File: src/rtl/ctrl_pad_sequencer_if.sv
// Host/pad-side bundle of the control-pad sequencer.
// Handshake: a valve word transfers on a rising clk edge where cfg_valid and
// cfg_ready are both high; cfg_ready is combinational, and the host may raise
// or drop cfg_valid at any time. Valid does not wait for ready.
interface ctrl_pad_sequencer_if #(
    parameter int N_CTRL = 16,
    parameter int N_PUMP = 3,
    parameter int CNT_W  = 16
);
    logic              cfg_valid;
    logic              cfg_ready;
    logic [N_CTRL-1:0] cfg_valves;
    logic [CNT_W-1:0]  cfg_dwell;
    logic              pump_en;
    logic              pump_dir;
    logic [CNT_W-1:0]  pump_period;
    logic              flush_req;
    logic [CNT_W-1:0]  flush_cycles;
    logic [N_CTRL-1:0] valve_out;
    logic [N_PUMP-1:0] pump_out;
    logic [N_CTRL-1:0] flush_out;
    logic              busy;
    logic              flush_done;
    logic [1:0]        state_dbg;    // FSM state: 0 idle, 1 hold, 2 flush

    modport master (
        output cfg_valid, cfg_valves, cfg_dwell, pump_en, pump_dir,
               pump_period, flush_req, flush_cycles,
        input  cfg_ready, valve_out, pump_out, flush_out, busy, flush_done,
               state_dbg
    );

    modport slave (
        input  cfg_valid, cfg_valves, cfg_dwell, pump_en, pump_dir,
               pump_period, flush_req, flush_cycles,
        output cfg_ready, valve_out, pump_out, flush_out, busy, flush_done,
               state_dbg
    );
endinterface

File: src/rtl/ctrl_pad_sequencer.sv
// Control-layer pad sequencer: valve words with dwell, a channel-by-channel
// flush sweep, and a free-running peristaltic pump pattern generator.
module ctrl_pad_sequencer #(
    parameter int N_CTRL = 16,
    parameter int N_PUMP = 3,
    parameter int CNT_W  = 16
) (
    input  logic                 clk,
    input  logic                 rst_n,
    ctrl_pad_sequencer_if.slave  bus
);
    localparam int CH_W = (N_CTRL > 1) ? $clog2(N_CTRL) : 1;
    localparam int S_W  = $clog2(2 * N_PUMP);
    localparam logic [S_W-1:0]  S_LAST  = S_W'(2 * N_PUMP - 1);
    localparam logic [CH_W-1:0] CH_LAST = CH_W'(N_CTRL - 1);

    typedef enum logic [1:0] {
        ST_IDLE  = 2'd0,
        ST_HOLD  = 2'd1,
        ST_FLUSH = 2'd2
    } state_t;

    state_t            state, state_nxt;
    logic [CNT_W-1:0]  cnt, cnt_nxt;
    logic [CH_W-1:0]   ch, ch_nxt;
    logic [N_CTRL-1:0] word_q, word_nxt;     // word restored after a flush
    logic [N_CTRL-1:0] valve_q, valve_nxt;
    logic [N_CTRL-1:0] flush_q, flush_nxt;
    logic              busy_q, busy_nxt;
    logic              done_q, done_nxt;
    logic              accept, flush_start, cnt_zero, ch_last;

    logic [S_W-1:0]    s_q;
    logic [CNT_W-1:0]  pcnt;
    logic [N_PUMP-1:0] pump_q, pattern;
    logic [S_W-1:0]    half, partner;

    // A pending flush request blocks acceptance so the flush always wins.
    assign bus.cfg_ready = (state == ST_IDLE) && !bus.flush_req;
    assign accept        = bus.cfg_valid && bus.cfg_ready;
    assign flush_start   = (state == ST_IDLE) && bus.flush_req;
    assign cnt_zero      = (cnt == '0);
    assign ch_last       = (ch == CH_LAST);

    assign bus.valve_out  = valve_q;
    assign bus.pump_out   = pump_q;
    assign bus.flush_out  = flush_q;
    assign bus.busy       = busy_q;
    assign bus.flush_done = done_q;
    assign bus.state_dbg  = state;

    // State register.
    always_ff @(posedge clk or negedge rst_n) begin
        if (!rst_n) state <= ST_IDLE;
        else        state <= state_nxt;
    end

    // Next-state logic: hold until dwell expires, flush until last channel expires.
    always_comb begin
        state_nxt = state;
        case (state)
            ST_IDLE: begin
                if (flush_start)  state_nxt = ST_FLUSH;
                else if (accept)  state_nxt = ST_HOLD;
            end
            ST_HOLD:  if (cnt_zero) state_nxt = ST_IDLE;
            ST_FLUSH: if (cnt_zero && ch_last) state_nxt = ST_IDLE;
            default:  state_nxt = ST_IDLE;
        endcase
    end

    // Output/datapath next values: counter, channel and the pad words.
    always_comb begin
        cnt_nxt   = cnt;
        ch_nxt    = ch;
        word_nxt  = word_q;
        valve_nxt = valve_q;
        flush_nxt = flush_q;
        done_nxt  = 1'b0;
        busy_nxt  = (state_nxt != ST_IDLE);
        case (state)
            ST_IDLE: begin
                if (flush_start) begin
                    cnt_nxt   = bus.flush_cycles;
                    ch_nxt    = '0;
                    flush_nxt = N_CTRL'(1);
                    valve_nxt = word_q & ~N_CTRL'(1);
                end else if (accept) begin
                    cnt_nxt   = bus.cfg_dwell;
                    word_nxt  = bus.cfg_valves;
                    valve_nxt = bus.cfg_valves;
                end
            end
            ST_HOLD: begin
                if (!cnt_zero) cnt_nxt = cnt - CNT_W'(1);
            end
            ST_FLUSH: begin
                if (!cnt_zero) begin
                    cnt_nxt = cnt - CNT_W'(1);
                end else if (ch_last) begin
                    flush_nxt = '0;
                    valve_nxt = word_q;
                    done_nxt  = 1'b1;
                end else begin
                    ch_nxt    = ch + CH_W'(1);
                    cnt_nxt   = bus.flush_cycles;
                    flush_nxt = flush_q << 1;
                    valve_nxt = word_q & ~(flush_q << 1);
                end
            end
            default: ;
        endcase
    end

    // Datapath registers; reset leaves every valve closed and no flush line active.
    always_ff @(posedge clk or negedge rst_n) begin
        if (!rst_n) begin
            cnt     <= '0;
            ch      <= '0;
            word_q  <= '1;
            valve_q <= '1;
            flush_q <= '0;
            busy_q  <= 1'b0;
            done_q  <= 1'b0;
        end else begin
            cnt     <= cnt_nxt;
            ch      <= ch_nxt;
            word_q  <= word_nxt;
            valve_q <= valve_nxt;
            flush_q <= flush_nxt;
            busy_q  <= busy_nxt;
            done_q  <= done_nxt;
        end
    end

    // Pump step decode: valve s/2 is open, plus its successor on odd steps.
    always_comb begin
        half    = s_q >> 1;
        partner = (half == S_W'(N_PUMP - 1)) ? '0 : half + S_W'(1);
        pattern = '1;
        for (int j = 0; j < N_PUMP; j++) begin
            if ((S_W'(j) == half) || (s_q[0] && (S_W'(j) == partner)))
                pattern[j] = 1'b0;
        end
    end

    // Pump period counter and step index; both freeze while the pump is disabled.
    always_ff @(posedge clk or negedge rst_n) begin
        if (!rst_n) begin
            s_q    <= '0;
            pcnt   <= '0;
            pump_q <= '1;
        end else if (bus.pump_en) begin
            pump_q <= pattern;
            if (pcnt == bus.pump_period) begin
                pcnt <= '0;
                if (bus.pump_dir) s_q <= (s_q == '0) ? S_LAST : s_q - S_W'(1);
                else              s_q <= (s_q == S_LAST) ? '0 : s_q + S_W'(1);
            end else begin
                pcnt <= pcnt + CNT_W'(1);
            end
        end else begin
            pump_q <= '1;
        end
    end
endmodule
File: src/flat_wrapper.sv
// flat-port wrapper written by rule: the top's interface ports become plain ports
module ctrl_pad_sequencer_flat 
#(
    parameter int N_CTRL = 16,
    parameter int N_PUMP = 3,
    parameter int CNT_W  = 16
)
  (clk, rst_n, bus_cfg_valid, bus_cfg_valves, bus_cfg_dwell, bus_pump_en, bus_pump_dir, bus_pump_period, bus_flush_req, bus_flush_cycles, bus_cfg_ready, bus_valve_out, bus_pump_out, bus_flush_out, bus_busy, bus_flush_done, bus_state_dbg);
  ctrl_pad_sequencer_if #(.N_CTRL(N_CTRL), .N_PUMP(N_PUMP), .CNT_W(CNT_W)) bus_i ();
  input  logic clk;
  input  logic rst_n;
  input wire logic [$bits(bus_i.cfg_valid)-1:0] bus_cfg_valid;
  input wire logic [$bits(bus_i.cfg_valves)-1:0] bus_cfg_valves;
  input wire logic [$bits(bus_i.cfg_dwell)-1:0] bus_cfg_dwell;
  input wire logic [$bits(bus_i.pump_en)-1:0] bus_pump_en;
  input wire logic [$bits(bus_i.pump_dir)-1:0] bus_pump_dir;
  input wire logic [$bits(bus_i.pump_period)-1:0] bus_pump_period;
  input wire logic [$bits(bus_i.flush_req)-1:0] bus_flush_req;
  input wire logic [$bits(bus_i.flush_cycles)-1:0] bus_flush_cycles;
  output wire logic [$bits(bus_i.cfg_ready)-1:0] bus_cfg_ready;
  output wire logic [$bits(bus_i.valve_out)-1:0] bus_valve_out;
  output wire logic [$bits(bus_i.pump_out)-1:0] bus_pump_out;
  output wire logic [$bits(bus_i.flush_out)-1:0] bus_flush_out;
  output wire logic [$bits(bus_i.busy)-1:0] bus_busy;
  output wire logic [$bits(bus_i.flush_done)-1:0] bus_flush_done;
  output wire logic [$bits(bus_i.state_dbg)-1:0] bus_state_dbg;
  assign bus_i.cfg_valid = bus_cfg_valid;
  assign bus_i.cfg_valves = bus_cfg_valves;
  assign bus_i.cfg_dwell = bus_cfg_dwell;
  assign bus_i.pump_en = bus_pump_en;
  assign bus_i.pump_dir = bus_pump_dir;
  assign bus_i.pump_period = bus_pump_period;
  assign bus_i.flush_req = bus_flush_req;
  assign bus_i.flush_cycles = bus_flush_cycles;
  assign bus_cfg_ready = bus_i.cfg_ready;
  assign bus_valve_out = bus_i.valve_out;
  assign bus_pump_out = bus_i.pump_out;
  assign bus_flush_out = bus_i.flush_out;
  assign bus_busy = bus_i.busy;
  assign bus_flush_done = bus_i.flush_done;
  assign bus_state_dbg = bus_i.state_dbg;
  ctrl_pad_sequencer #(.N_CTRL(N_CTRL), .N_PUMP(N_PUMP), .CNT_W(CNT_W)) u_core (.clk(clk), .rst_n(rst_n), .bus(bus_i));
endmodule
File: config.mk
export PLATFORM = ihp-sg13g2
export DESIGN_NAME = ctrl_pad_sequencer_flat
export DESIGN_NICKNAME = d
export VERILOG_FILES = /design/src/rtl/ctrl_pad_sequencer_if.sv /design/src/rtl/ctrl_pad_sequencer.sv /design/src/flat_wrapper.sv
export SDC_FILE = /design/constraint.sdc
export NUM_CORES = 1
export LEC_CHECK = 0
export BUFFER_PORTS_ARGS = -buffer_cell sg13g2_buf_2
export CELL_PAD_IN_SITES_DETAIL_PLACEMENT = 1
export CELL_PAD_IN_SITES_GLOBAL_PLACEMENT = 2
export CORE_UTILIZATION = 39
export DETAILED_ROUTE_END_ITERATION = 10
export PLACE_DENSITY = 0.91
export SYNTH_ARGS = -nofsm -noshare
export SYNTH_HDL_FRONTEND = slang
export SYNTH_SLANG_ARGS = --single-unit
File: constraint.sdc
create_clock -name clk -period 4.5 [get_ports clk]
set_clock_uncertainty 0.15 [all_clocks]
set_input_delay 0.45 -clock clk [delete_from_list [all_inputs] [get_ports clk]]
set_output_delay 0.45 -clock clk [all_outputs]
set_load 0.005 [all_outputs]
==> impl_metrics.yaml, run 1 <==
global_routing:
  overflow: 0
  grt_usage_pct: 8.25
  antenna_found_initial: 0
  grt_pass1_wl_um: 34700
  grt_max_degree: 17
  grt_pass1_vias: 4982
cells_and_area:
  drive_above_1_share_pct: 18.0
  fillers: 1720
  layout.nets: 816
  multi_input_area_mm2: 0.00417
  diodes: 0
  regArea_mm2: 0.00460
  mostFrequentLayoutCells: "buf_2 (109), dfrbpq_1 (94), nor2_1 (87), buf_1 (58), o21ai_1 (55)"
  fin_util_pct: 46.2
  syn2layout_area_growth_pct: 16.2
  final_common_cell: "buf_2"
power_and_ir_drop:
  p_per_area_mw_per_mm2: 305
  vdd_ir_drop_max_uv: 2300
  leakage_nw: 803
clocking:
  clk_latency_ns: 0.30
  cts_resized: 0
  clockBufferDepth: 2
  cts_root_buf: "buf_8"
  htreeDepth: 4
  clk_pin_slew_worst_paths_ns: 0.03
  cts_hold_buffers: 0
  cts_buffers: 17
  cts_sinks: 94
  postCtsSetupBuffers: 0
  cts_tree: "built"
sta:
  drv_fanout: 1
  finalHoldViolations: 0
  tightest_slew_ns: 0.546
  max_freq_mhz: 381
  tns_ns: 0
  maxSlewViolCount: 0
  fin_crit_sh_pct: 58.4
  min_period_ns: 2.63
  rsz0062_at_grt: "no"
  setup_viol: 0
  slew_headroom_pct: 78.2
route:
  dr_wl_metal3_um: 9800
  wl_per_cell_um: 29.8
  drt-initial-drc-count: 306
  vias: 4711
  wl_metal2_um: 12000
  wl_um: 22200
  via_per_inst: 6.32
  wl_metal4_um: 365
  drt_first_pass_iters: 4
  antenna_left: 0
  drc: 0
die:
  die_x_um: 192
  die_h_um: 192
  n_tap_cell: 0
  initial_core_util_pct: 39.7
  io_pins: 110
  coreArea_mm2: 0.0243
  num_rows: 41
  die_area_mm2: 0.0369
yosys:
  yosysWarningCount: 1
  ys.flop_type: "dfrbpq_1"
  ys_ff_latch: 94
  ys_seq_area_share_pct: 47.8
  yosysUniqueCellTypes: 35
  syn-cell-area_mm2: 0.00964
  syn_avg_cell_area_um2: 15.8
  synth_cells: 611
  synth_nets: 681
critical_path:
  critPathMaxFanout: 8
  slowest_stage: "nand4_1"
  cp-start-kind: "register"
  path_delay_family: "simple AND/OR/NAND/NOR gates"
  worstPathCellList: "nor4_2 > nand4_1 > a21oi_2 > buf_1 > buf_1 > buf_1 > buf_1 > buf_1 > nor2_1 > a21oi_1"
  cp_data_arrival_time_ns: 2.65
  end_kind: "register"
  required_ns: 4.52
  crit_buf_inv: 5
  crit_top_cell: "buf_1"
  critical-path-max-stage-delay_ns: 0.56
  critPathKind: "reg2reg"
placed_design:
  io_buffer_count: 109
  gp_congestion: 0.522
  dp_hpwl_um: 17800
hold_path:
  worstHoldPathType: "in2reg"
status:
  status: "complete, but fails checks"
  violations: "max-fanout violations"
flow_run:
  maxCapViolations: 0
-- stage by stage --
step	area (µm²)	instances	hold WS, ns	worst slack, ns	power (W)
finish	11200	746	0.138	1.87	0.00341
global route	11200	746	0.114	1.66	0.00360
CTS	11200	746	0.119	1.93	0.00342
detailed placement	10400	727	0.135	1.93	0.00262
global placement	10400	727	0.126	2.07	0.00256
floorplan	9640	611	0.113	2.88	0.00235
-- cell type report --
class / count / share of cell area [%]
Sequential cell: 94 / 41.1
Clock inverter: 2 / 0.0972
Multi-Input combinational cell: 422 / 37.2
Timing Repair Buffer: 167 / 12.6
Inverter: 44 / 2.25
Clock buffer: 17 / 6.69
-- flip-flops by register name (all words and copies together), names as in the netlist --
name,cells
u_core.bus.busy,1
u_core.word_q,16
u_core.cnt,16
u_core.bus.flush_done,1
u_core.pcnt,16
u_core.bus.state_dbg,2
u_core.s_q,3
u_core.bus.flush_out,16
u_core.ch,4
u_core.bus.valve_out,16
u_core.bus.pump_out,3
-- layer usage --
layer   GRT usage [%]  up-vias  part of all wire, %
Metal1              -     2435                    -
Metal2           21.3     2199                   54
Metal3           12.5       73                   44
Metal4         0.0363        4                  1.6
Metal5              0        -                 0.11
-- report_power, final --
group / switching, W / internal [W] / total [W]
clock: 0.000252 / 0.000533 / 0.000786
combinational: 0.000576 / 0.000382 / 0.000958
sequential: 0.000150 / 0.00152 / 0.00167
total: 0.000978 / 0.00243 / 0.00341
-- cells by family (layout without fill, tap and decap cells) --
logic type | count (synthesis) | after routing | synth area share, %
and+or+nand+nor | 240 | 240 | 21.8
AOI/OAI and AO/OA | 142 | 142 | 14.9
buffers and inverters | 95 | 230 | 8.94
DFF | 94 | 94 | 47.8
xor gates and xnor gates | 33 | 33 | 4.97
muxes | 7 | 7 | 1.53
-- worst register-to-register path: cells and delay by family, from the launching register on --
kind | cells | stage delay, ns
buffers and inverters | 5 | 0.79
AND/OR/NAND/NOR | 3 | 0.97
flip-flops | 1 | 0.24
AO/OA/AOI/OAI | 2 | 0.35
-- cell usage after synthesis (10+ instances only) --
master    instances  share of area (%)
nand2_1          20                1.5
nand4_1          10                1.1
nor3_1           22                2.1
nand3_1          39                3.7
a21oi_1          50                4.7
inv_1            43                2.4
buf_1            30                2.3
dfrbpq_1         94                 48
nand2b_1         13                1.2
and2_1           12                1.1
o21ai_1          55                5.2
nor2_1           87                6.6
a22oi_1          12                1.4
xor2_1           13                2.0
a221oi_1         19                2.9
xnor2_1          20                3.0
-- final timing paths --
path                                        start                       to  slack [ns]  cells past startpoint
worst max-delay path                u_core.cnt[1]  u_core.bus.valve_out[7]        1.87                     10
worst min-delay path            bus_cfg_valves[9]         u_core.word_q[9]        0.14                      2
worst max register to register      u_core.cnt[1]  u_core.bus.valve_out[7]        1.87                     10
worst min register to register       u_core.ch[2]             u_core.ch[2]        0.14                      2
max in group asynchronous                   rst_n         u_core.word_q[7]        3.03                      5
min in group asynchronous                   rst_n           u_core.pcnt[8]        0.19                      1
No activity file was read; power rests on OpenSTA's default activity.
==> inputs of run 2 (changes only) <==
--- a/config.mk
+++ b/config.mk
@@ -8,9 +8,9 @@
 export BUFFER_PORTS_ARGS = -buffer_cell sg13g2_buf_2
 export CELL_PAD_IN_SITES_DETAIL_PLACEMENT = 1
 export CELL_PAD_IN_SITES_GLOBAL_PLACEMENT = 2
-export CORE_UTILIZATION = 39
+export CORE_UTILIZATION = 33
 export DETAILED_ROUTE_END_ITERATION = 10
-export PLACE_DENSITY = 0.91
+export PLACE_DENSITY = 0.82
 export SYNTH_ARGS = -nofsm -noshare
 export SYNTH_HDL_FRONTEND = slang
 export SYNTH_SLANG_ARGS = --single-unit
==> constraint.sdc (replaced) <==
create_clock -name clk -period 2.3 [get_ports clk]
set_clock_uncertainty 0.15 [all_clocks]
set_input_delay 0.23 -clock clk [delete_from_list [all_inputs] [get_ports clk]]
set_output_delay 0.23 -clock clk [all_outputs]
set_load 0.005 [all_outputs]
==> run 2 against run 1 <==
Net effect: the run still ends with max-fanout violations unresolved; sequential share of layout area shrank 1.2 points; highest routed layer is now Metal4; power grew 97%; largest cell class unchanged; maximum frequency grew 30%; sequential cell count is the same; critical endpoint is now u_core.cnt[0]; wire length grew 2.8%; die area grew 15%; via count grew 1.1%; clock power grew 96%; hold slack lost 0.12 ns.
==> impl_metrics.yaml, run 2 (same netlist as run 1, synthesis figures left out) <==
route:
  vias: 4764
  via_per_inst: 6.20
  drt_first_pass_iters: 4
  antenna_left: 0
  drt-initial-drc-count: 175
  dr_wl_metal3_um: 9830
  wl_metal4_um: 305
  wl_um: 22800
  drc: 0
  wl_metal2_um: 12700
  wl_per_cell_um: 29.7
clocking:
  cts_buffers: 17
  cts_root_buf: "buf_8"
  cts_tree: "built"
  cts_resized: 0
  postCtsSetupBuffers: 0
  clk_latency_ns: 0.30
  clk_pin_slew_worst_paths_ns: 0.03
  cts_hold_buffers: 18
  cts_sinks: 94
  clockBufferDepth: 2
  htreeDepth: 4
power_and_ir_drop:
  vdd_ir_drop_max_uv: 5180
  p_per_area_mw_per_mm2: 581
  leakage_nw: 1040
critical_path:
  critPathKind: "reg2reg"
  cp-start-kind: "register"
  reg2reg_depth: 7
  rrSetupSlack_ns: 0.29
  critPathMaxFanout: 7
  r2r_end: "u_core.cnt[0]"
  end_kind: "register"
  cp_data_arrival_time_ns: 2.03
  required_ns: 2.32
  r2r-start: "u_core.cnt[1]"
sta:
  setup_viol: 0
  finalHoldViolations: 0
  rsz0062_at_grt: "no"
  drv_fanout: 1
  min_period_ns: 2.01
  hold_ws_ns: 0.0189
  tns_ns: 0
  max_freq_mhz: 496
  fin_crit_sh_pct: 87.6
  slew_headroom_pct: 82.7
  tightest_slew_ns: 0.433
  maxSlewViolCount: 0
cells_and_area:
  mostFrequentLayoutCells: "buf_2 (116), dfrbpq_1 (94), nor2_1 (87), buf_1 (56), o21ai_1 (55)"
  drive_above_1_share_pct: 18.3
  syn2layout_area_growth_pct: 19.8
  final_common_cell: "buf_2"
  layout.nets: 839
  diodes: 0
die:
  n_tap_cell: 0
  num_rows: 44
  die_h_um: 206
  die_x_um: 206
  coreArea_mm2: 0.0283
  io_pins: 110
  initial_core_util_pct: 34.0
  die_area_mm2: 0.0424
hold_path:
  holdPathStages: 3
  hold_start: "bus_flush_cycles[14]"
  min_to: "u_core.cnt[14]"
  worstHoldPathType: "in2reg"
global_routing:
  grt_max_degree: 17
  overflow: 0
  grt_pass1_wl_um: 35900
  antenna_found_initial: 0
  grt_usage_pct: 7.36
  grt_pass1_vias: 5184
placed_design:
  dp_hpwl_um: 18500
  io_buffer_count: 109
  gp_congestion: 0.521
status:
  violations: "max-fanout violations"
  status: "complete, but fails checks"
flow_run:
  maxCapViolations: 0
==> run 2: changes by cell type in the layout (fill, tap and decap cells not counted), sizes merged <==
cell / change
dlygate4sd3: +18
buf: +5
==> run 2: worst max-delay path by stage <==
stage               cells after the start             to           from  slack, ns
global route                            7  u_core.cnt[0]  u_core.cnt[1]       0.12
global placement                        7  u_core.cnt[1]  u_core.cnt[1]       0.51
finish                                  7  u_core.cnt[0]  u_core.cnt[1]       0.29
floorplan                              10  u_core.cnt[2]  u_core.cnt[0]       0.73
CTS                                     7  u_core.cnt[0]  u_core.cnt[1]       0.32
detailed placement                      7  u_core.cnt[0]  u_core.cnt[1]       0.35
==> run 2: metrics by stage <==
step | setup WS (ns) | util, % | area (µm²) | power [W] | instances
final | 0.286 | 40.7 | 11500 | 0.00670 | 769
after global placement | 0.506 | 37.0 | 10500 | 0.00506 | 732
after CTS | 0.316 | 40.7 | 11500 | 0.00675 | 769
after detailed placement | 0.352 | 37.0 | 10500 | 0.00516 | 732
after global routing | 0.124 | 40.7 | 11500 | 0.00708 | 769
after floorplan | 0.732 | - | 9640 | 0.00459 | 611
==> run 2: area by class of cell <==
cell class                 count  area [µm²]
fill                        2013       16800
clock buffer                  17         749
clock inverter                 2        10.9
timing repair buffer         190        1750
sequential                    94        4600
inverter                      44         252
multi-input combinational    422        4170
==> run 2: worst max-delay path: stages, from the launching register on <==
cell and delay (ns):
dfrbpq_1 0.23, nor4_2 0.33, nand4_1 0.42, a21oi_2 0.23, buf_1 0.19, nor2_1 0.08
a221oi_1 0.14, o21ai_1 0.10
==> run 2: power breakdown <==
part,total (W),switching [W],internal (W)
combinational,0.00190,0.00112,0.000784
clock,0.00154,0.000494,0.00104
sequential,0.00326,0.000294,0.00297
total,0.00670,0.00191,0.00479
==> run 2: metal layers <==
layer	up-vias	global-route usage, %	share of wire (%)
Metal4	0	0.157	1.3
Metal1	2490	-	-
Metal3	45	11.3	43
Metal2	2229	18.7	56
Metal5	-	0	0
==> inputs of run 3 (changes only) <==
==> constraint.sdc (replaced) <==
create_clock -name clk -period 2.3 [get_ports clk]
set_clock_uncertainty 0.15 [all_clocks]
set_input_delay 0.23 -clock clk [delete_from_list [all_inputs] [get_ports clk]]
set_output_delay 0.23 -clock clk [all_outputs]
set_load 0.1 [all_outputs]
==> run 3 against run 2 <==
Net effect: the run still ends with max-fanout violations unresolved; sequential power hardly changed; final area about the same; count of clock-buffer cells in the layout unchanged; utilization hardly changed; combinational power rose by 36%; sequential cell count stayed put; critical path type unchanged; highest routed layer unchanged.
==> impl_metrics.yaml, run 3 (same netlist as run 1, synthesis figures left out) <==
critical_path:
  critPathMaxFanout: 7
  critPathLaunch: "u_core.cnt[1]"
  r2r-start: "u_core.cnt[1]"
  end_kind: "register"
  critPathKind: "reg2reg"
  cp_data_arrival_time_ns: 1.93
  required_ns: 2.30
  cp-start-kind: "register"
cells_and_area:
  diodes: 0
  final_common_cell: "buf_2"
  finalInstanceArea_mm2: 0.0115
  multi_input_area_mm2: 0.00418
  drive_above_1_share_pct: 18.1
  mostFrequentLayoutCells: "buf_2 (113), dfrbpq_1 (94), nor2_1 (87), buf_1 (60), o21ai_1 (55)"
  layout.nets: 840
  syn2layout_area_growth_pct: 19.8
  final_cells: 770
  fillers: 1993
  regArea_mm2: 0.00460
clocking:
  clockBufferDepth: 2
  cts_buffers: 17
  clk_latency_ns: 0.29
  htreeDepth: 4
  cts_resized: 0
  cts_tree: "built"
  cts_hold_buffers: 18
  postCtsSetupBuffers: 0
  clk_pin_slew_worst_paths_ns: 0.03
  cts_sinks: 94
  cts_root_buf: "buf_8"
die:
  io_pins: 110
  die_x_um: 206
  die_h_um: 206
  coreArea_mm2: 0.0283
  initial_core_util_pct: 34.0
  num_rows: 44
  n_tap_cell: 0
  die_area_mm2: 0.0424
route:
  drt_first_pass_iters: 4
  drt-initial-drc-count: 159
  dr_wl_metal3_um: 10200
  vias: 4757
  wl_per_cell_um: 30.1
  antenna_left: 0
  wl_metal2_um: 12700
  wl_metal4_um: 246
  via_per_inst: 6.18
  drc: 0
  wl_um: 23100
placed_design:
  gp_congestion: 0.505
  dp.cells: 733
  dp_hpwl_um: 18400
  io_buffer_count: 109
  placed_cell_area_mm2: 0.0105
sta:
  rsz0062_at_grt: "no"
  finalHoldViolations: 0
  maxSlewViolCount: 0
  slew_headroom_pct: 83.6
  max_freq_mhz: 520
  drv_fanout: 1
  fin_crit_sh_pct: 83.6
  min_period_ns: 1.92
  tightest_slew_ns: 0.412
  setup_viol: 0
  tns_ns: 0
power_and_ir_drop:
  p_per_area_mw_per_mm2: 640
  power_w: 0.00739
  leakage_nw: 1050
  vdd_ir_drop_max_uv: 4710
hold_path:
  worstHoldPathType: "in2reg"
  hold_start: "bus_pump_en"
global_routing:
  grt_max_degree: 17
  overflow: 0
  grt_usage_pct: 7.40
  grt_pass1_wl_um: 36200
  grt_pass1_vias: 5224
  antenna_found_initial: 0
status:
  violations: "max-fanout violations"
  status: "complete, but fails checks"
flow_run:
  maxCapViolations: 0
==> run 3: worst paths after layout <==
kind,to,slack [ns],cells past startpoint
setup / recovery,u_core.cnt[1],0.38,8
hold / removal,u_core.pcnt[0],0.03,3
setup reg to reg,u_core.cnt[1],0.38,8
hold reg to reg,u_core.ch[2],0.14,2
max in group asynchronous,u_core.bus.valve_out[5],1.26,4
min in group asynchronous,u_core.cnt[15],0.08,1
==> run 3: layout make-up <==
cell class,count,area share [%]
Timing Repair Buffer,191,15.2
Sequential cell,94,39.9
Inverter,44,2.18
Clock inverter,2,0.0943
Multi-Input combinational cell,422,36.2
Clock buffer,17,6.49
==> run 3: where the power goes <==
part           switching, W  internal [W]
Clock              0.000493       0.00104
Sequential         0.000304       0.00297
Combinational       0.00179      0.000789
==> run 3: metal layers <==
metal	global-route usage [%]	up-vias	part of all wire [%]
Metal4	0	0	1.1
Metal5	0	-	0
Metal3	11.9	56	44
Metal2	18.4	2209	55
Metal1	-	2492	-
==> run 3: worst max-delay path, stage by stage, from the launching register on <==
cell	delay, ns
dfrbpq_1	0.23
nor4_2	0.33
and4_1	0.33
buf_1	0.14
buf_1	0.17
nand3_1	0.11
a21oi_1	0.11
nor4_1	0.08
o21ai_1	0.12
==> run 3: stage by stage <==
step	setup slack (ns)	hold slack, ns	utilization [%]
3_5_place_dp	0.416	0.128	37.0
6_report	0.376	0.0315	40.7
2_1_floorplan	0.294	0.113	-
4_1_cts	0.396	0.00371	40.7
3_3_place_gp	0.460	0.128	37.0
5_1_grt	0.223	0.0110	40.7
